**src/rtl/spi_arb_pkg.sv**
```systemverilog
// rtl/spi_arb_pkg.sv - shared defaults and FSM state encoding for the arbitrated SPI master
package spi_arb_pkg;

    localparam int DEFAULT_N       = 8;
    localparam int DEFAULT_CLK_DIV = 4;

    typedef enum logic [7:0] {
        ST_IDLE  = 8'd0,
        ST_SETUP = 8'd1,
        ST_SHIFT = 8'd2,
        ST_HOLD  = 8'd3,
        ST_GAP   = 8'd4
    } state_e;

endpackage

```
**src/rtl/spi_sync2.sv**
```systemverilog
// rtl/spi_sync2.sv - two-flop synchronizer for the asynchronous MISO input
module spi_sync2 (
    input  logic clk,
    input  logic reset,
    input  logic d_i,
    output logic q_o
);

    logic meta_q;
    logic sync_q;

    always_ff @(posedge clk or negedge reset) begin
        if (!reset) begin
            meta_q <= 1'b0;
            sync_q <= 1'b0;
        end else begin
            meta_q <= d_i;
            sync_q <= meta_q;
        end
    end

    assign q_o = sync_q;

endmodule

```
**src/rtl/spi_arbiter_master.sv**
```systemverilog
// rtl/spi_arbiter_master.sv - round-robin arbitrated SPI mode-0 master, one N-bit transfer per grant
import spi_arb_pkg::*;

module spi_arbiter_master #(
    parameter int N       = DEFAULT_N,
    parameter int NREQ    = 2,
    parameter int CLK_DIV = DEFAULT_CLK_DIV
) (
    input  logic                     clk,
    input  logic                     reset,
    input  logic [NREQ-1:0]          req_valid,
    input  logic [NREQ*N-1:0]        req_data,
    output logic [NREQ-1:0]          req_ready,
    output logic                     rsp_valid,
    output logic [N-1:0]             rsp_data,
    output logic [$clog2(NREQ)-1:0]  rsp_id,
    output logic                     busy,
    output logic                     SCK,
    output logic                     CS,
    output logic                     MOSI,
    input  logic                     MISO
);

    localparam int IDW = $clog2(NREQ);
    localparam int DW  = $clog2(CLK_DIV);
    localparam int BW  = (N > 1) ? $clog2(N) : 1;
    localparam logic [DW-1:0] DIV_LOAD = DW'(CLK_DIV - 1);
    localparam logic [BW-1:0] LAST_BIT = BW'(N - 1);

    state_e          state_q, state_d;
    logic [DW-1:0]   div_q, div_d;
    logic [BW-1:0]   bit_q, bit_d;
    logic [N-1:0]    tx_q, tx_d;
    logic [N-1:0]    rx_q, rx_d;
    logic [IDW-1:0]  id_q, id_d;
    logic [IDW-1:0]  ptr_q, ptr_d;
    logic            sck_q, sck_d;
    logic            cs_n_q, cs_n_d;
    logic            mosi_q, mosi_d;
    logic            rsp_valid_q, rsp_valid_d;
    logic [N-1:0]    rsp_data_q, rsp_data_d;
    logic [IDW-1:0]  rsp_id_q, rsp_id_d;

    logic [NREQ-1:0] grant;
    logic [IDW-1:0]  grant_id;
    logic [IDW-1:0]  cand;
    logic            found;
    logic [N-1:0]    sel_data;
    logic            accept;
    logic            div_zero;
    logic            miso_s;

    spi_sync2 u_miso_sync (
        .clk   (clk),
        .reset (reset),
        .d_i   (MISO),
        .q_o   (miso_s)
    );

    // Search begins one past the last winner so every requester gets a turn.
    always_comb begin
        grant    = '0;
        grant_id = '0;
        cand     = '0;
        found    = 1'b0;
        for (int k = 0; k < NREQ; k++) begin
            cand = IDW'((int'(ptr_q) + k) % NREQ);
            if (!found && req_valid[cand]) begin
                found       = 1'b1;
                grant[cand] = 1'b1;
                grant_id    = cand;
            end
        end
    end

    always_comb begin
        sel_data = '0;
        for (int k = 0; k < NREQ; k++) begin
            if (grant[k]) sel_data = req_data[k*N +: N];
        end
    end

    assign req_ready = (reset && state_q == ST_IDLE) ? grant : '0;
    assign accept    = |req_ready;
    assign div_zero  = (div_q == '0);

    always_comb begin
        state_d     = state_q;
        div_d       = div_q;
        bit_d       = bit_q;
        tx_d        = tx_q;
        rx_d        = rx_q;
        id_d        = id_q;
        ptr_d       = ptr_q;
        sck_d       = sck_q;
        cs_n_d      = cs_n_q;
        mosi_d      = mosi_q;
        rsp_valid_d = 1'b0;
        rsp_data_d  = rsp_data_q;
        rsp_id_d    = rsp_id_q;
        case (state_q)
            ST_IDLE: begin
                if (accept) begin
                    state_d = ST_SETUP;
                    div_d   = DIV_LOAD;
                    bit_d   = '0;
                    tx_d    = sel_data;
                    id_d    = grant_id;
                    ptr_d   = (grant_id == IDW'(NREQ - 1)) ? '0 : grant_id + 1'b1;
                    cs_n_d  = 1'b0;
                    mosi_d  = sel_data[N-1];
                end
            end
            ST_SETUP: begin
                if (div_zero) begin
                    state_d = ST_SHIFT;
                    div_d   = DIV_LOAD;
                    sck_d   = 1'b1;
                end else begin
                    div_d = div_q - 1'b1;
                end
            end
            ST_SHIFT: begin
                if (!div_zero) begin
                    div_d = div_q - 1'b1;
                end else begin
                    div_d = DIV_LOAD;
                    if (sck_q) begin
                        // End of high phase: sample, then fall; the last low phase is HOLD.
                        sck_d = 1'b0;
                        rx_d  = {rx_q[N-2:0], miso_s};
                        if (bit_q == LAST_BIT) begin
                            state_d = ST_HOLD;
                        end else begin
                            tx_d   = {tx_q[N-2:0], 1'b0};
                            mosi_d = tx_q[N-2];
                        end
                    end else begin
                        sck_d = 1'b1;
                        bit_d = bit_q + 1'b1;
                    end
                end
            end
            ST_HOLD: begin
                if (!div_zero) begin
                    div_d = div_q - 1'b1;
                end else begin
                    state_d     = ST_GAP;
                    div_d       = DIV_LOAD;
                    cs_n_d      = 1'b1;
                    mosi_d      = 1'b0;
                    rsp_valid_d = 1'b1;
                    rsp_data_d  = rx_q;
                    rsp_id_d    = id_q;
                end
            end
            ST_GAP: begin
                if (!div_zero) begin
                    div_d = div_q - 1'b1;
                end else begin
                    state_d = ST_IDLE;
                    div_d   = DIV_LOAD;
                end
            end
            default: state_d = ST_IDLE;
        endcase
    end

    always_ff @(posedge clk or negedge reset) begin
        if (!reset) begin
            state_q     <= ST_IDLE;
            div_q       <= '0;
            bit_q       <= '0;
            tx_q        <= '0;
            rx_q        <= '0;
            id_q        <= '0;
            ptr_q       <= '0;
            sck_q       <= 1'b0;
            cs_n_q      <= 1'b1;
            mosi_q      <= 1'b0;
            rsp_valid_q <= 1'b0;
            rsp_data_q  <= '0;
            rsp_id_q    <= '0;
        end else begin
            state_q     <= state_d;
            div_q       <= div_d;
            bit_q       <= bit_d;
            tx_q        <= tx_d;
            rx_q        <= rx_d;
            id_q        <= id_d;
            ptr_q       <= ptr_d;
            sck_q       <= sck_d;
            cs_n_q      <= cs_n_d;
            mosi_q      <= mosi_d;
            rsp_valid_q <= rsp_valid_d;
            rsp_data_q  <= rsp_data_d;
            rsp_id_q    <= rsp_id_d;
        end
    end

    assign busy      = (state_q != ST_IDLE);
    assign SCK       = sck_q;
    assign CS        = cs_n_q;
    assign MOSI      = mosi_q;
    assign rsp_valid = rsp_valid_q;
    assign rsp_data  = rsp_data_q;
    assign rsp_id    = rsp_id_q;

endmodule

```
**config.mk**
```make
export PLATFORM = asap7
export DESIGN_NAME = spi_arbiter_master
export DESIGN_NICKNAME = d
export VERILOG_FILES = /design/src/rtl/spi_arb_pkg.sv /design/src/rtl/spi_sync2.sv /design/src/rtl/spi_arbiter_master.sv
export SDC_FILE = /design/constraint.sdc
export NUM_CORES = 1
export LEC_CHECK = 0
export ABC_CLOCK_PERIOD_IN_PS = 1080
export BUFFER_PORTS_ARGS = -buffer_cell BUFx2_ASAP7_75t_R
export CAP_MARGIN = 20
export CORE_MARGIN = 1.5
export CORE_UTILIZATION = 62
export CORNER = WC
export CTS_BUF_LIST = BUFx16f_ASAP7_75t_R
export DETAILED_ROUTE_END_ITERATION = 10
export PLACE_DENSITY_LB_ADDON = 0.25
export SKIP_LAST_GASP = 1
export SLEW_MARGIN = 20
export SYNTH_ARGS = -nofsm -noshare
export SYNTH_HDL_FRONTEND = slang
export SYNTH_SLANG_ARGS = --single-unit
```
**constraint.sdc**
```tcl
# times in ps, capacitances in fF
create_clock -name clk -period 1080 [get_ports clk]
set_clock_uncertainty 20 [all_clocks]
set_input_delay 54 -clock clk [delete_from_list [all_inputs] [get_ports clk]]
set_output_delay 54 -clock clk [all_outputs]
set_load 2 [all_outputs]
```
Word level (Yosys, flattened, before mapping)

Index checks and enable logic that the tools add are counted.

Mux-type cells: 51
Magnitude comparators: 4
Multipliers: 0
Shifts and indexed selects: 0
Eq/ne operators: 14
Bitwise gates (word level): 1
Divide/modulo/power cells: 0
Reduce and logical (&&, ||, !) cells: 25
$add $sub $neg: 4

Operator list:

| operator                                            | count |
|---|---|
| 2-to-1 mux 8 bit                                    | 9 |
| case mux 8 bit (5 select lines)                     | 1 |
| 2-to-1 mux 7 bit                                    | 4 |
| 2-to-1 mux 1 bit                                    | 21 |
| != test 2 bit (second input constant)               | 9 |
| == test 8 x 2 -> 1 bit (second input constant)      | 2 |
| case mux 7 bit (2 select lines)                     | 1 |
| 2-to-1 mux 2 bit                                    | 5 |
| 2-to-1 mux 3 bit                                    | 3 |
| AND reduction 3 bit                                 | 3 |
| == test 8 x 1 -> 1 bit (second input constant)      | 1 |
| == test 8 x 3 -> 1 bit (second input constant)      | 1 |
| zero test 8 bit                                     | 1 |
| nonzero test 2 bit                                  | 4 |
| nonzero test 8 bit                                  | 1 |
| AND reduction 7 bit                                 | 1 |
| case mux 3 bit (2 select lines)                     | 1 |
| AND reduction 2 bit                                 | 3 |
| AND reduction 6 bit                                 | 1 |
| AND reduction 5 bit                                 | 1 |
| logical AND 1 bit                                   | 4 |
| < comparator 1 x 2 -> 1 bit (second input constant) | 2 |
| case mux 1 bit (2 select lines)                     | 2 |
| case mux 2 bit (2 select lines)                     | 1 |
| other kinds (14)                                    | 17 |

Word-level logic and storage cells: 114
Latch bits: 0
Memories kept: 0
Bits in writable memories: 0
Bits of input ports: 21
Flip-flop bits (word level): 45
Memory bits (read-only): 0

Longest topological paths before layout

Gate-level depths: netlist of the first run.

Word-level depth: 11
Mapped depth: 7

Modules after synthesis

A second synthesis of the first run with hierarchy kept.

Cell total of the unflattened synthesis: 227
Area total of the unflattened synthesis: 33.359 um2

Modules (own cells, without submodules):

| module             | times used | area each (um2) | seq. area each (um2) | cells an instance |
|---|---|---|---|---|
| spi_arbiter_master | 1          | 32.411          | 14.405               | 222 |
| spi_sync2          | 1          | 0.948           | 0.758                | 5 |

Least setup slack after synthesis of the first run

Ideal clock, no wire load.

Kind: register to register
Start point: register state_q[0]
End point: register tx_q[1]
Setup slack: 686.0 ps
Arrival: 339.8 ps
Setup time: 34.2 ps
Stages on the path, launching flop included: 7
Path buffers: 2
Data required time: 1025.8 ps
Period minus slack after synthesis: 394.0 ps
Cells stage by stage: DFFASRHQNx1 -> BUFx12f -> NAND2x2 -> OR5x1 -> BUFx6f -> NAND3x2 -> OA21x2

Word-level cells in the longest chain between the ends: 6
Elaborated cells on any way between the ends: 12
Classes of those cells: eq/ne: 5; mux: 2; reduce/logical: 5

Ends and longest elaborated chain:

| element                       | RTL line                                            | RTL |
|---|---|---|
| start: declaration            | spi_arbiter_master.sv:30                            | `state_e state_q, state_d;` |
| start signal: assignment      | spi_arbiter_master.sv:185                           | `state_q <= state_d;` |
| zero test 8 bit               | spi_arbiter_master.sv:83, spi_arbiter_master.sv:101 |  |
| logical AND 1 bit             | spi_arbiter_master.sv:83                            | `assign req_ready = (reset && state_q == ST_IDLE) ? grant : '0;` |
| 2-to-1 mux 2 bit              | spi_arbiter_master.sv:83                            |  |
| OR reduction 2 bit            | spi_arbiter_master.sv:84                            | `assign accept = \|req_ready;` |
| != test 2 bit (no line)       | -                                                   |  |
| AND reduction 5 bit (no line) | -                                                   |  |
| end signal: assignment        | spi_arbiter_master.sv:188                           | `tx_q <= tx_d;` |
| end: declaration              | spi_arbiter_master.sv:33                            | `logic [N-1:0] tx_q, tx_d;` |

Parallel ways exist; a longest one is shown, timed or not.
A chain may end at the register's enable or synchronous reset.

Worst setup path after layout of the first run

Start point: register state_q[1]
End point: output port req_ready[0]

Word-level cells in the longest chain between the ends: 3

Ends and longest elaborated chain:

| element           | RTL line                 | RTL |
|---|---|---|
| zero test 8 bit   | spi_arbiter_master.sv:83 |  |
| logical AND 1 bit | spi_arbiter_master.sv:83 |  |
| 2-to-1 mux 2 bit  | spi_arbiter_master.sv:83 |  |
| end: declaration  | spi_arbiter_master.sv:13 | `output logic [NREQ-1:0] req_ready,` |

No other way between the ends.

==> flow_metrics.py, run 1 <==
metrics = {
    "power": {
        "power.leakage_uw": 0.3746,
        "powerDensity_nw_per_um2": 5258,
        "peakVddDrop_uv": 1542,
    },
    "layout": {
        "drive_gt1_frac": 0.3927,
        "diodes": 0,
        "fin_cells": 357,
        "fill_cells": 264,
        "multi_input_area_um2": 16.49,
        "fin_nets": 324,
        "area_growth_pct": 17.83,
        "postLayoutCoreUtil": 0.7571,
        "regArea_um2": 15.16,
    },
    "clocking": {
        "clkTransAtPathRegs_ps": 15,
        "cts.path.max_buffers": 2,
        "numCtsBuffers": 5,
        "cts_tree": "done",
        "cts-root-buf": "BUFx16f",
        "htreeDepth": 2,
        "insertion_delay_ps": 57,
        "clkSinkCount": 40,
    },
    "routing": {
        "via_per_inst": 6.675,
        "ant_nets": 0,
        "num_vias": 2383,
        "firstDrtPassIters": 2,
        "drt_iter0_markers": 76,
        "finalWirelength_um": 616,
        "wl_m4_um": 54,
        "wl_m3_um": 300,
        "wl_m2_um": 232,
        "drc": 0,
        "routedWlPerCell_um": 1.725,
    },
    "setup_path": {
        "critPathCaptureType": "output pin",
        "critical_path_class": "register to output pin",
        "r2r_setup_slack_ps": 567,
        "r2r_start": "state_q[2]$_DFFE_PN0P_",
        "startpoint": "state_q[1]$_DFFE_PN0P_",
        "worstPathMaxFanout": 21,
        "crit_end": "req_ready[0]",
        "startpoint_type": "register",
        "worstRegToRegCells": 4,
        "critPathArrivalTime_ps": 479,
        "timing.rr.end": "tx_q[4]$_DFFE_PN0P_",
        "worstPathRequired_ps": 1006,
    },
    "logic_synthesis": {
        "synth_cells": 231,
        "avgSynthCellArea_um2": 0.1511,
        "yosysTopAreaCell": "DFFASRHQNx1",
        "synth.most_common_cell": "DFFASRHQNx1",
        "synthFlopType": "DFFASRHQNx1",
        "yosys-top-cells-count": "DFFASRHQNx1, INVx1, OA21x2",
        "ys_top_cells_by_area": "DFFASRHQNx1, OA21x2, AO31x2",
        "ys_types": 36,
        "seq_area_frac_synth": 0.4344,
        "synth_seq_cells": 40,
        "async_flop_share": 1.000,
        "yosysTopAreaCellShare": 0.4344,
        "synth.cell_area_um2": 34.91,
        "yosysWarnings": 1,
    },
    "global_route": {
        "grt_pass1_vias": 2121,
        "grt_overflow": 0,
        "grt_use_total": 0.07037,
        "grt_max_degree": 31,
        "grt_pass1_wl_um": 1011,
    },
    "floorplanning": {
        "num_rows": 27,
        "die_area_um2": 110.3,
        "die_x_um": 10.50,
        "initial_core_util": 0.6425,
        "top_level_ports": 37,
        "core_um2": 54.33,
        "die_h_um": 10.50,
    },
    "worst_hold_path": {
        "hold_depth": 2,
        "hold_path_class": "input pin to register",
    },
    "sta": {
        "worst_pin_slew_ps": 227.7,
        "hold_ws_ps": 8.894,
        "drv_slew": 0,
        "hold_viol": 0,
        "fin_crit_sh": 0.5116,
        "clock.fmax_ghz": 1.810,
        "rsz0062_at_grt": "false",
        "min_period_ps": 552.5,
        "slew_headroom": 0.2885,
        "fin_tns_setup_ps": 0,
        "setup_violations": 0,
        "finalWorstSetupSlack_ps": 527.5,
    },
    "placement": {
        "place_ws_ps": 574.0,
        "portBuffers": 36,
        "dp_cells": 348,
        "hpwl_um": 480,
        "place_congestion": 0.5518,
    },
    "outcome": {
        "status": "complete, no violations",
    },
    "run": {
        "max_cap_viol_count": 0,
    },
}
## worst max-delay path, stage by stage (launching register included)
cell and delay, ps:
DFFASRHQNx1 179, AND3x2 96, INVx3 26, OR3x1 65, INVx1 20, BUFx2 34
## cells by family after synthesis
logic type             synth area share
flip-flops                       0.4344
AND/OR/NAND/NOR                  0.1825
other                          0.001253
buffers and inverters           0.09190
AO/OA/AOI/OAI                    0.2899
## where the power goes
part	switching (uW)	leakage [uW]	total (uW)	internal [uW]
logic	51.0	0.245	106	54.5
registers	15.7	0.0920	71.6	55.9
clock network	13.4	0.0375	38.9	25.5
total	80.0	0.375	216	136
## routing by layer
layer | up-vias | global-route usage | part of all wire
M7 | - | 0 | 0
M6 | 0 | 0 | 0
M5 | 0 | 0.02492 | 0.044
M4 | 32 | 0.02227 | 0.088
M3 | 144 | 0.1356 | 0.49
M2 | 1311 | 0.1613 | 0.38
M1 | 896 | - | -
## state kept, by name (all words and copies together) (netlist names)
name,flops
MOSI,1
id_q,1
u_miso_sync.meta_q,1
SCK,1
bit_q,3
u_miso_sync.q_o,1
ptr_q,1
rsp_id,1
state_q,3
div_q,2
rsp_valid,1
tx_q,7
CS,1
rsp_data,8
rx_q,8
## worst min-delay path by stage
| stage | from | endpoint | slack [ps] |
|---|---|---|---|
| floorplan | reset | CS$_DFFE_PN1P_ | -9 |
| global placement | MISO | u_miso_sync.meta_q$_DFF_PN0_ | 41 |
| detailed placement | MISO | u_miso_sync.meta_q$_DFF_PN0_ | 42 |
| CTS | MISO | u_miso_sync.meta_q$_DFF_PN0_ | 9 |
| global route | MISO | u_miso_sync.meta_q$_DFF_PN0_ | 8 |
| finish | MISO | u_miso_sync.meta_q$_DFF_PN0_ | 9 |
## area by class of cell
class	instances	area share
Multi-Input combinational cell	143	0.4009
Clock buffer	5	0.03899
Tie cell	40	0.04254
Tap cell	54	0.03828
Sequential cell	40	0.3687
Timing Repair Buffer	39	0.06912
Clock inverter	2	0.003545
Inverter	34	0.03793
## timing repair
action,4_1_cts,5_1_grt
resized for setup,0,0
hold endpoints to repair,10,0
hold buffers,2,0
setup buffers,0,0
## stage by stage
| step | total power [uW] | cell area [um^2] |
|---|---|---|
| 2_1_floorplan | 169.2 | 36.61 |
| 3_3_place_gp | 175.6 | 39.23 |
| 3_5_place_dp | 177.5 | 39.23 |
| 4_1_cts | 216.6 | 41.13 |
| 5_1_grt | 224.1 | 41.13 |
| 6_report | 216.3 | 41.13 |
## placed cells by master (no fill, tap or decap), types with 10 or more instances in the layout
cell type	n
OA211x2	10
DFFASRHQNx1	40
AND2x2	14
AOI21x1	11
OR3x1	10
NAND2x1	14
OA21x2	22
AND3x1	15
INVx1	31
BUFx2	39
TIEHIx1	40
(Power assumes the default switching activity.)
==> run 2, diff against run 1 <==
--- a/config.mk
+++ b/config.mk
@@ -5,11 +5,11 @@
 export SDC_FILE = /design/constraint.sdc
 export NUM_CORES = 1
 export LEC_CHECK = 0
-export ABC_CLOCK_PERIOD_IN_PS = 1080
+export ABC_CLOCK_PERIOD_IN_PS = 530
 export BUFFER_PORTS_ARGS = -buffer_cell BUFx2_ASAP7_75t_R
 export CAP_MARGIN = 20
 export CORE_MARGIN = 1.5
-export CORE_UTILIZATION = 62
+export CORE_UTILIZATION = 58
 export CORNER = WC
 export CTS_BUF_LIST = BUFx16f_ASAP7_75t_R
 export DETAILED_ROUTE_END_ITERATION = 10
==> constraint.sdc (replaced) <==
# times in ps, capacitances in fF
create_clock -name clk -period 530 [get_ports clk]
set_clock_uncertainty 20 [all_clocks]
set_input_delay 26.5 -clock clk [delete_from_list [all_inputs] [get_ports clk]]
set_output_delay 26.5 -clock clk [all_outputs]
set_load 2 [all_outputs]
==> flow_metrics.py, run 2 (synthesis gave the netlist of run 1 again) <==
metrics = {
    "power": {
        "power.leakage_uw": 0.3833,
        "peakVddDrop_uv": 3133,
        "swShare": 0.3753,
        "powerDensity_nw_per_um2": 10780,
        "p_total_uw": 449.7,
        "p_int_uw": 280.6,
        "clock_power_share": 0.187,
        "combPwrFrac": 0.505,
        "pwr-share-seq": 0.308,
        "p_sw_uw": 168.8,
    },
    "global_route": {
        "grt_max_degree": 43,
        "grt_overflow": 0,
        "grt_pass1_wl_um": 1063,
        "grt_pass1_vias": 2273,
        "grt_use_total": 0.07208,
    },
    "setup_path": {
        "cpPeakStageDelay_ps": 157,
        "crit_chain": "AND3x2, INVx3, OR3x1, INVx1, BUFx2",
        "critical_path_class": "register to output pin",
        "critPathCaptureType": "output pin",
        "worstPathRequired_ps": 484,
        "startpoint_type": "register",
        "critPathArrivalTime_ps": 455,
        "worstPathMaxFanout": 14,
        "slowest_stage": "DFFASRHQNx1",
    },
    "clocking": {
        "cts_setup_buffers": 0,
        "clkTransAtPathRegs_ps": 16,
        "clkSinkCount": 40,
        "cts_resized": 0,
        "htreeDepth": 2,
        "cts.path.max_buffers": 2,
        "insertion_delay_ps": 56,
        "cts_tree": "done",
        "numCtsBuffers": 5,
        "cts-root-buf": "BUFx16f",
    },
    "floorplanning": {
        "top_level_ports": 37,
        "die_x_um": 10.76,
        "initial_core_util": 0.5979,
        "die_area_um2": 115.7,
        "die_h_um": 10.76,
        "core_um2": 58.38,
        "num_rows": 28,
    },
    "layout": {
        "final_common_cell": "BUFx2",
        "fin_nets": 329,
        "drive_gt1_frac": 0.4045,
        "area_growth_pct": 19.46,
        "final_cell_mix": "BUFx2, DFFASRHQNx1, TIEHIx1",
        "diodes": 0,
        "stdcell_area_um2": 41.70,
    },
    "routing": {
        "ant_nets": 0,
        "wl_m3_um": 319,
        "firstDrtPassIters": 3,
        "num_vias": 2405,
        "routedWlPerCell_um": 1.762,
        "topRoutingLayerUsed": "M5",
        "drc": 0,
        "wl_m4_um": 63,
        "wl_m2_um": 237,
        "drt_iter0_markers": 64,
        "finalWirelength_um": 643,
        "via_per_inst": 6.589,
    },
    "sta": {
        "min_period_ps": 501.4,
        "fin_crit_sh": 0.9460,
        "hold_viol": 0,
        "clock.fmax_ghz": 1.995,
        "slew_headroom": 0.4046,
        "rsz0062_at_grt": "false",
        "fin_tns_setup_ps": 0,
        "drv_slew": 0,
        "setup_violations": 0,
        "worst_pin_slew_ps": 190.5,
    },
    "placement": {
        "portBuffers": 36,
        "placed_area_um2": 39.67,
        "hpwl_um": 478,
        "place_congestion": 0.5143,
    },
    "outcome": {
        "status": "complete, no violations",
    },
    "run": {
        "max_cap_viol_count": 0,
    },
    "worst_hold_path": {
        "hold_path_class": "input pin to register",
    },
}
[run 2: layout make-up]
| type | count | area [um^2] |
|---|---|---|
| Clock buffer | 5 | 1.604 |
| Inverter | 34 | 1.560 |
| Fill cell | 308 | 16.68 |
| Multi-Input combinational cell | 143 | 16.49 |
| Sequential cell | 40 | 15.16 |
| Clock inverter | 3 | 0.2770 |
| Tap cell | 56 | 1.633 |
| Timing Repair Buffer | 44 | 3.222 |
| Tie cell | 40 | 1.750 |
[run 2: what timing repair did]
action,4_1_cts,5_1_grt
hold buffers,2,0
setup endpoints to repair,0,0
hold endpoints to repair,1,0
[run 2: path summary, 6_finish.rpt]
path / start / endpoint / slack, ps / cells after the start
setup / recovery: state_q[1]$_DFFE_PN0P_ / req_ready[0] / 29 / 5
hold / removal: MISO / u_miso_sync.meta_q$_DFF_PN0_ / 5 / 3
setup reg to reg: state_q[1]$_DFFE_PN0P_ / rx_q[1]$_DFFE_PN0P_ / 58 / 4
hold reg to reg: u_miso_sync.meta_q$_DFF_PN0_ / u_miso_sync.q_o$_DFF_PN0_ / 50 / 1
max in group asynchronous: reset / CS$_DFFE_PN1P_ / 391 / 2
min in group asynchronous: reset / tx_q[1]$_DFFE_PN0P_ / 9 / 2
[run 2: stage by stage]
step / util / hold WS, ps / setup slack, ps / instances
after floorplan: - / -36.34 / 136.0 / 270
after global placement: 0.6796 / 13.22 / 85.54 / 355
after detailed placement: 0.6796 / 13.40 / 69.59 / 355
after CTS: 0.7143 / 5.007 / 30.61 / 365
after global routing: 0.7143 / 5.246 / 12.71 / 365
final: 0.7143 / 5.251 / 28.63 / 365
[run 2: worst max-delay path, delay by kind of cell, from the launching register on]
kind,cells,cell delay (ps)
simple gates,2,157
flops,1,157
buf+inv,3,81
[run 2: power groups by stage]
stage	Sequential [uW]	Clock, uW	Combinational, uW
2_1_floorplan	133	0	211
3_3_place_gp	138	0	223
3_5_place_dp	139	0	226
4_1_cts	139	84.4	227
5_1_grt	141	86.4	238
6_report	139	84.0	227
[run 2: metal layers]
metal  global-route usage  vias to the layer above
M2                 0.1597                     1319
M1                      -                      907
M5                0.02362                        0
M3                 0.1436                      156
M4                0.02531                       23
M6                      0                        0
M7                      0                        -
==> run 3, diff against run 2 <==
--- a/config.mk
+++ b/config.mk
@@ -5,7 +5,7 @@
 export SDC_FILE = /design/constraint.sdc
 export NUM_CORES = 1
 export LEC_CHECK = 0
-export ABC_CLOCK_PERIOD_IN_PS = 530
+export ABC_CLOCK_PERIOD_IN_PS = 540
 export BUFFER_PORTS_ARGS = -buffer_cell BUFx2_ASAP7_75t_R
 export CAP_MARGIN = 20
 export CORE_MARGIN = 1.5
@@ -18,4 +18,6 @@
 export SLEW_MARGIN = 20
 export SYNTH_ARGS = -nofsm -noshare
 export SYNTH_HDL_FRONTEND = slang
+export SYNTH_HIERARCHICAL = 1
+export SYNTH_MINIMUM_KEEP_SIZE = 0
 export SYNTH_SLANG_ARGS = --single-unit
==> constraint.sdc (replaced) <==
# times in ps, capacitances in fF
create_clock -name clk -period 540 [get_ports clk]
set_clock_uncertainty 20 [all_clocks]
set_input_delay 27 -clock clk [delete_from_list [all_inputs] [get_ports clk]]
set_output_delay 27 -clock clk [all_outputs]
set_load 2 [all_outputs]
==> flow_metrics.py, run 3 <==
metrics = {
    "routing": {
        "routedWlPerCell_um": 1.674,
        "num_vias": 2303,
        "firstDrtPassIters": 3,
        "via_per_inst": 6.469,
        "finalWirelength_um": 596,
        "ant_nets": 0,
        "drc": 0,
        "drt_iter0_markers": 83,
    },
    "setup_path": {
        "critPathArrivalTime_ps": 435,
        "critical_path_class": "register to output pin",
        "r2r_setup_slack_ps": 101,
        "worstPathRequired_ps": 493,
        "r2r_start": "state_q[1]$_DFFE_PN0P_",
        "critPathCaptureType": "output pin",
        "timing.rr.end": "tx_q[5]$_DFFE_PN0P_",
        "startpoint_type": "register",
        "worstPathMaxFanout": 13,
        "worstRegToRegCells": 5,
    },
    "sta": {
        "min_period_ps": 482.2,
        "clock.fmax_ghz": 2.074,
        "worst_pin_slew_ps": 190.3,
        "fin_crit_sh": 0.8930,
        "setup_violations": 0,
        "hold_viol": 0,
        "drv_slew": 0,
        "slew_headroom": 0.4054,
        "rsz0062_at_grt": "false",
        "fin_tns_setup_ps": 0,
        "finalWorstSetupSlack_ps": 57.75,
    },
    "placement": {
        "portBuffers": 36,
        "hpwl_um": 441.4,
        "placed_area_um2": 38.07,
        "place_ws_ps": 103.2,
        "place_congestion": 0.5146,
    },
    "clocking": {
        "clkSinkCount": 40,
        "htreeDepth": 2,
        "cts-root-buf": "BUFx16f",
        "cts.path.max_buffers": 2,
        "numCtsBuffers": 5,
        "clkTransAtPathRegs_ps": 15,
        "cts_tree": "done",
        "insertion_delay_ps": 55,
    },
    "worst_hold_path": {
        "hold_path_class": "input pin to register",
        "hold_start": "MISO",
        "hold_end": "u_miso_sync/meta_q$_DFF_PN0_",
        "hold_depth": 3,
    },
    "layout": {
        "area_growth_pct": 20.32,
        "stdcell_area_um2": 40.14,
        "final_common_cell": "BUFx2",
        "fin_nets": 322,
        "final_cell_mix": "BUFx2, DFFASRHQNx1, TIEHIx1",
        "diodes": 0,
        "drive_gt1_frac": 0.3576,
    },
    "run": {
        "max_cap_viol_count": 0,
    },
    "power": {
        "peakVddDrop_uv": 3210,
        "powerDensity_nw_per_um2": 10350,
        "power.leakage_uw": 0.3606,
    },
    "logic_synthesis": {
        "avgSynthCellArea_um2": 0.1470,
        "synthFlopType": "DFFASRHQNx1",
        "seq_area_frac_synth": 0.4545,
        "ys_top_cells_by_area": "DFFASRHQNx1, OA21x2, NAND2x1",
        "yosys-top-cells-count": "DFFASRHQNx1, INVx1, OA21x2",
        "synth.most_common_cell": "DFFASRHQNx1",
        "synth_cells": 227,
        "ys_types": 33,
        "yosysTopAreaCell": "DFFASRHQNx1",
        "yosysWarnings": 33,
        "synth_seq_cells": 40,
        "async_flop_share": 1.000,
        "yosysTopAreaCellShare": 0.4545,
        "synth.cell_area_um2": 33.36,
    },
    "global_route": {
        "grt_pass1_wl_um": 1031,
        "grt_use_total": 0.07009,
        "grt_max_degree": 29,
        "grt_pass1_vias": 2256,
        "grt_overflow": 0,
    },
    "floorplanning": {
        "top_level_ports": 37,
        "die_area_um2": 112.0,
        "num_rows": 27,
        "core_um2": 55.11,
        "die_x_um": 10.58,
        "initial_core_util": 0.6053,
        "die_h_um": 10.58,
    },
    "outcome": {
        "status": "complete, no violations",
    },
}
-- run 3: cell types whose count changed after synthesis, moves of 3 or more --
| cell | before | now |
|---|---|---|
| AO31x2 | 7 | 2 |
| AO21x1 | 6 | 11 |
| AOI21x1 | 11 | 8 |
| OAI22x1 | 1 | 9 |
| OAI21x1 | 5 | 11 |
| OA31x2 | 7 | 0 |
| AND3x1 | 15 | 7 |
| AO32x1 | 0 | 7 |
| NAND2x1 | 14 | 17 |
| INVx1 | 31 | 28 |
| OA21x2 | 22 | 18 |
| OR3x1 | 10 | 5 |
-- run 3: power by group --
group	internal, uW	total, uW	switching [uW]
Sequential	113	142	28.5
Clock	51.1	77.9	26.7
Combinational	93.8	196	102
-- run 3: worst max-delay path by stage --
stage,start,end,slack (ps),depth (start not counted)
final,state_q[1]$_DFFE_PN0P_,req_ready[0],58,6
after global routing,state_q[1]$_DFFE_PN0P_,req_ready[0],44,6
after CTS,state_q[1]$_DFFE_PN0P_,req_ready[0],60,6
after detailed placement,state_q[1]$_DFFE_PN0P_,tx_q[5]$_DFFE_PN0P_,103,5
after global placement,state_q[1]$_DFFE_PN0P_,tx_q[1]$_DFFE_PN0P_,106,5
after floorplan,div_q[1]$_DFFE_PN0P_,rsp_data[0]$_DFFE_PN0P_,159,5
-- run 3: worst max-delay path: stages (launching register included) --
cell and delay, ps:
DFFASRHQNx1 100, BUFx2 71, AND2x2 60, AND3x1 61, NAND2x1 34, INVx1 18
BUFx2 33
-- run 3: area by class of cell --
cell class	count	area [um^2]
multi-input combinational	139	15.18
sequential	40	15.16
fill	324	14.97
timing repair buffer	44	3.208
tie	40	1.750
clock buffer	5	1.604
tap	54	1.575
inverter	31	1.487
clock inverter	3	0.1750
-- run 3: through the flow --
stage,hold WS [ps],utilization,instances,total power (uW)
2_1_floorplan,-35.84,-,265,313.1
3_3_place_gp,13.86,0.6907,344,334.7
3_5_place_dp,13.95,0.6907,344,337.1
4_1_cts,5.347,0.7283,356,416.8
5_1_grt,6.794,0.7283,356,431.3
6_report,7.487,0.7283,356,415.4
-- run 3: cell families after synthesis --
family	count (synthesis)	share of synthesized area
xor+xnor	1	0.004808
buf+inv	46	0.08785
compound gates	80	0.2828
other cells	2	0.002622
flops	40	0.4545
fa+ha+maj	1	0.003934
simple gates	57	0.1635
-- run 3: per-layer routing --
metal,wire [um],track usage,share of wire
M2,215,0.1500,0.36
M3,306,0.1442,0.51
M7,0,0,0
M6,0,0,0
M5,24,0.02064,0.040
M4,50,0.02504,0.084
-- run 3: timing repair --
action / in CTS / in global routing
setup buffers: 0 / 0
endpoints found under the hold margin: 13 / 0
hold buffers: 4 / 0
gates resized for setup: 0 / 0
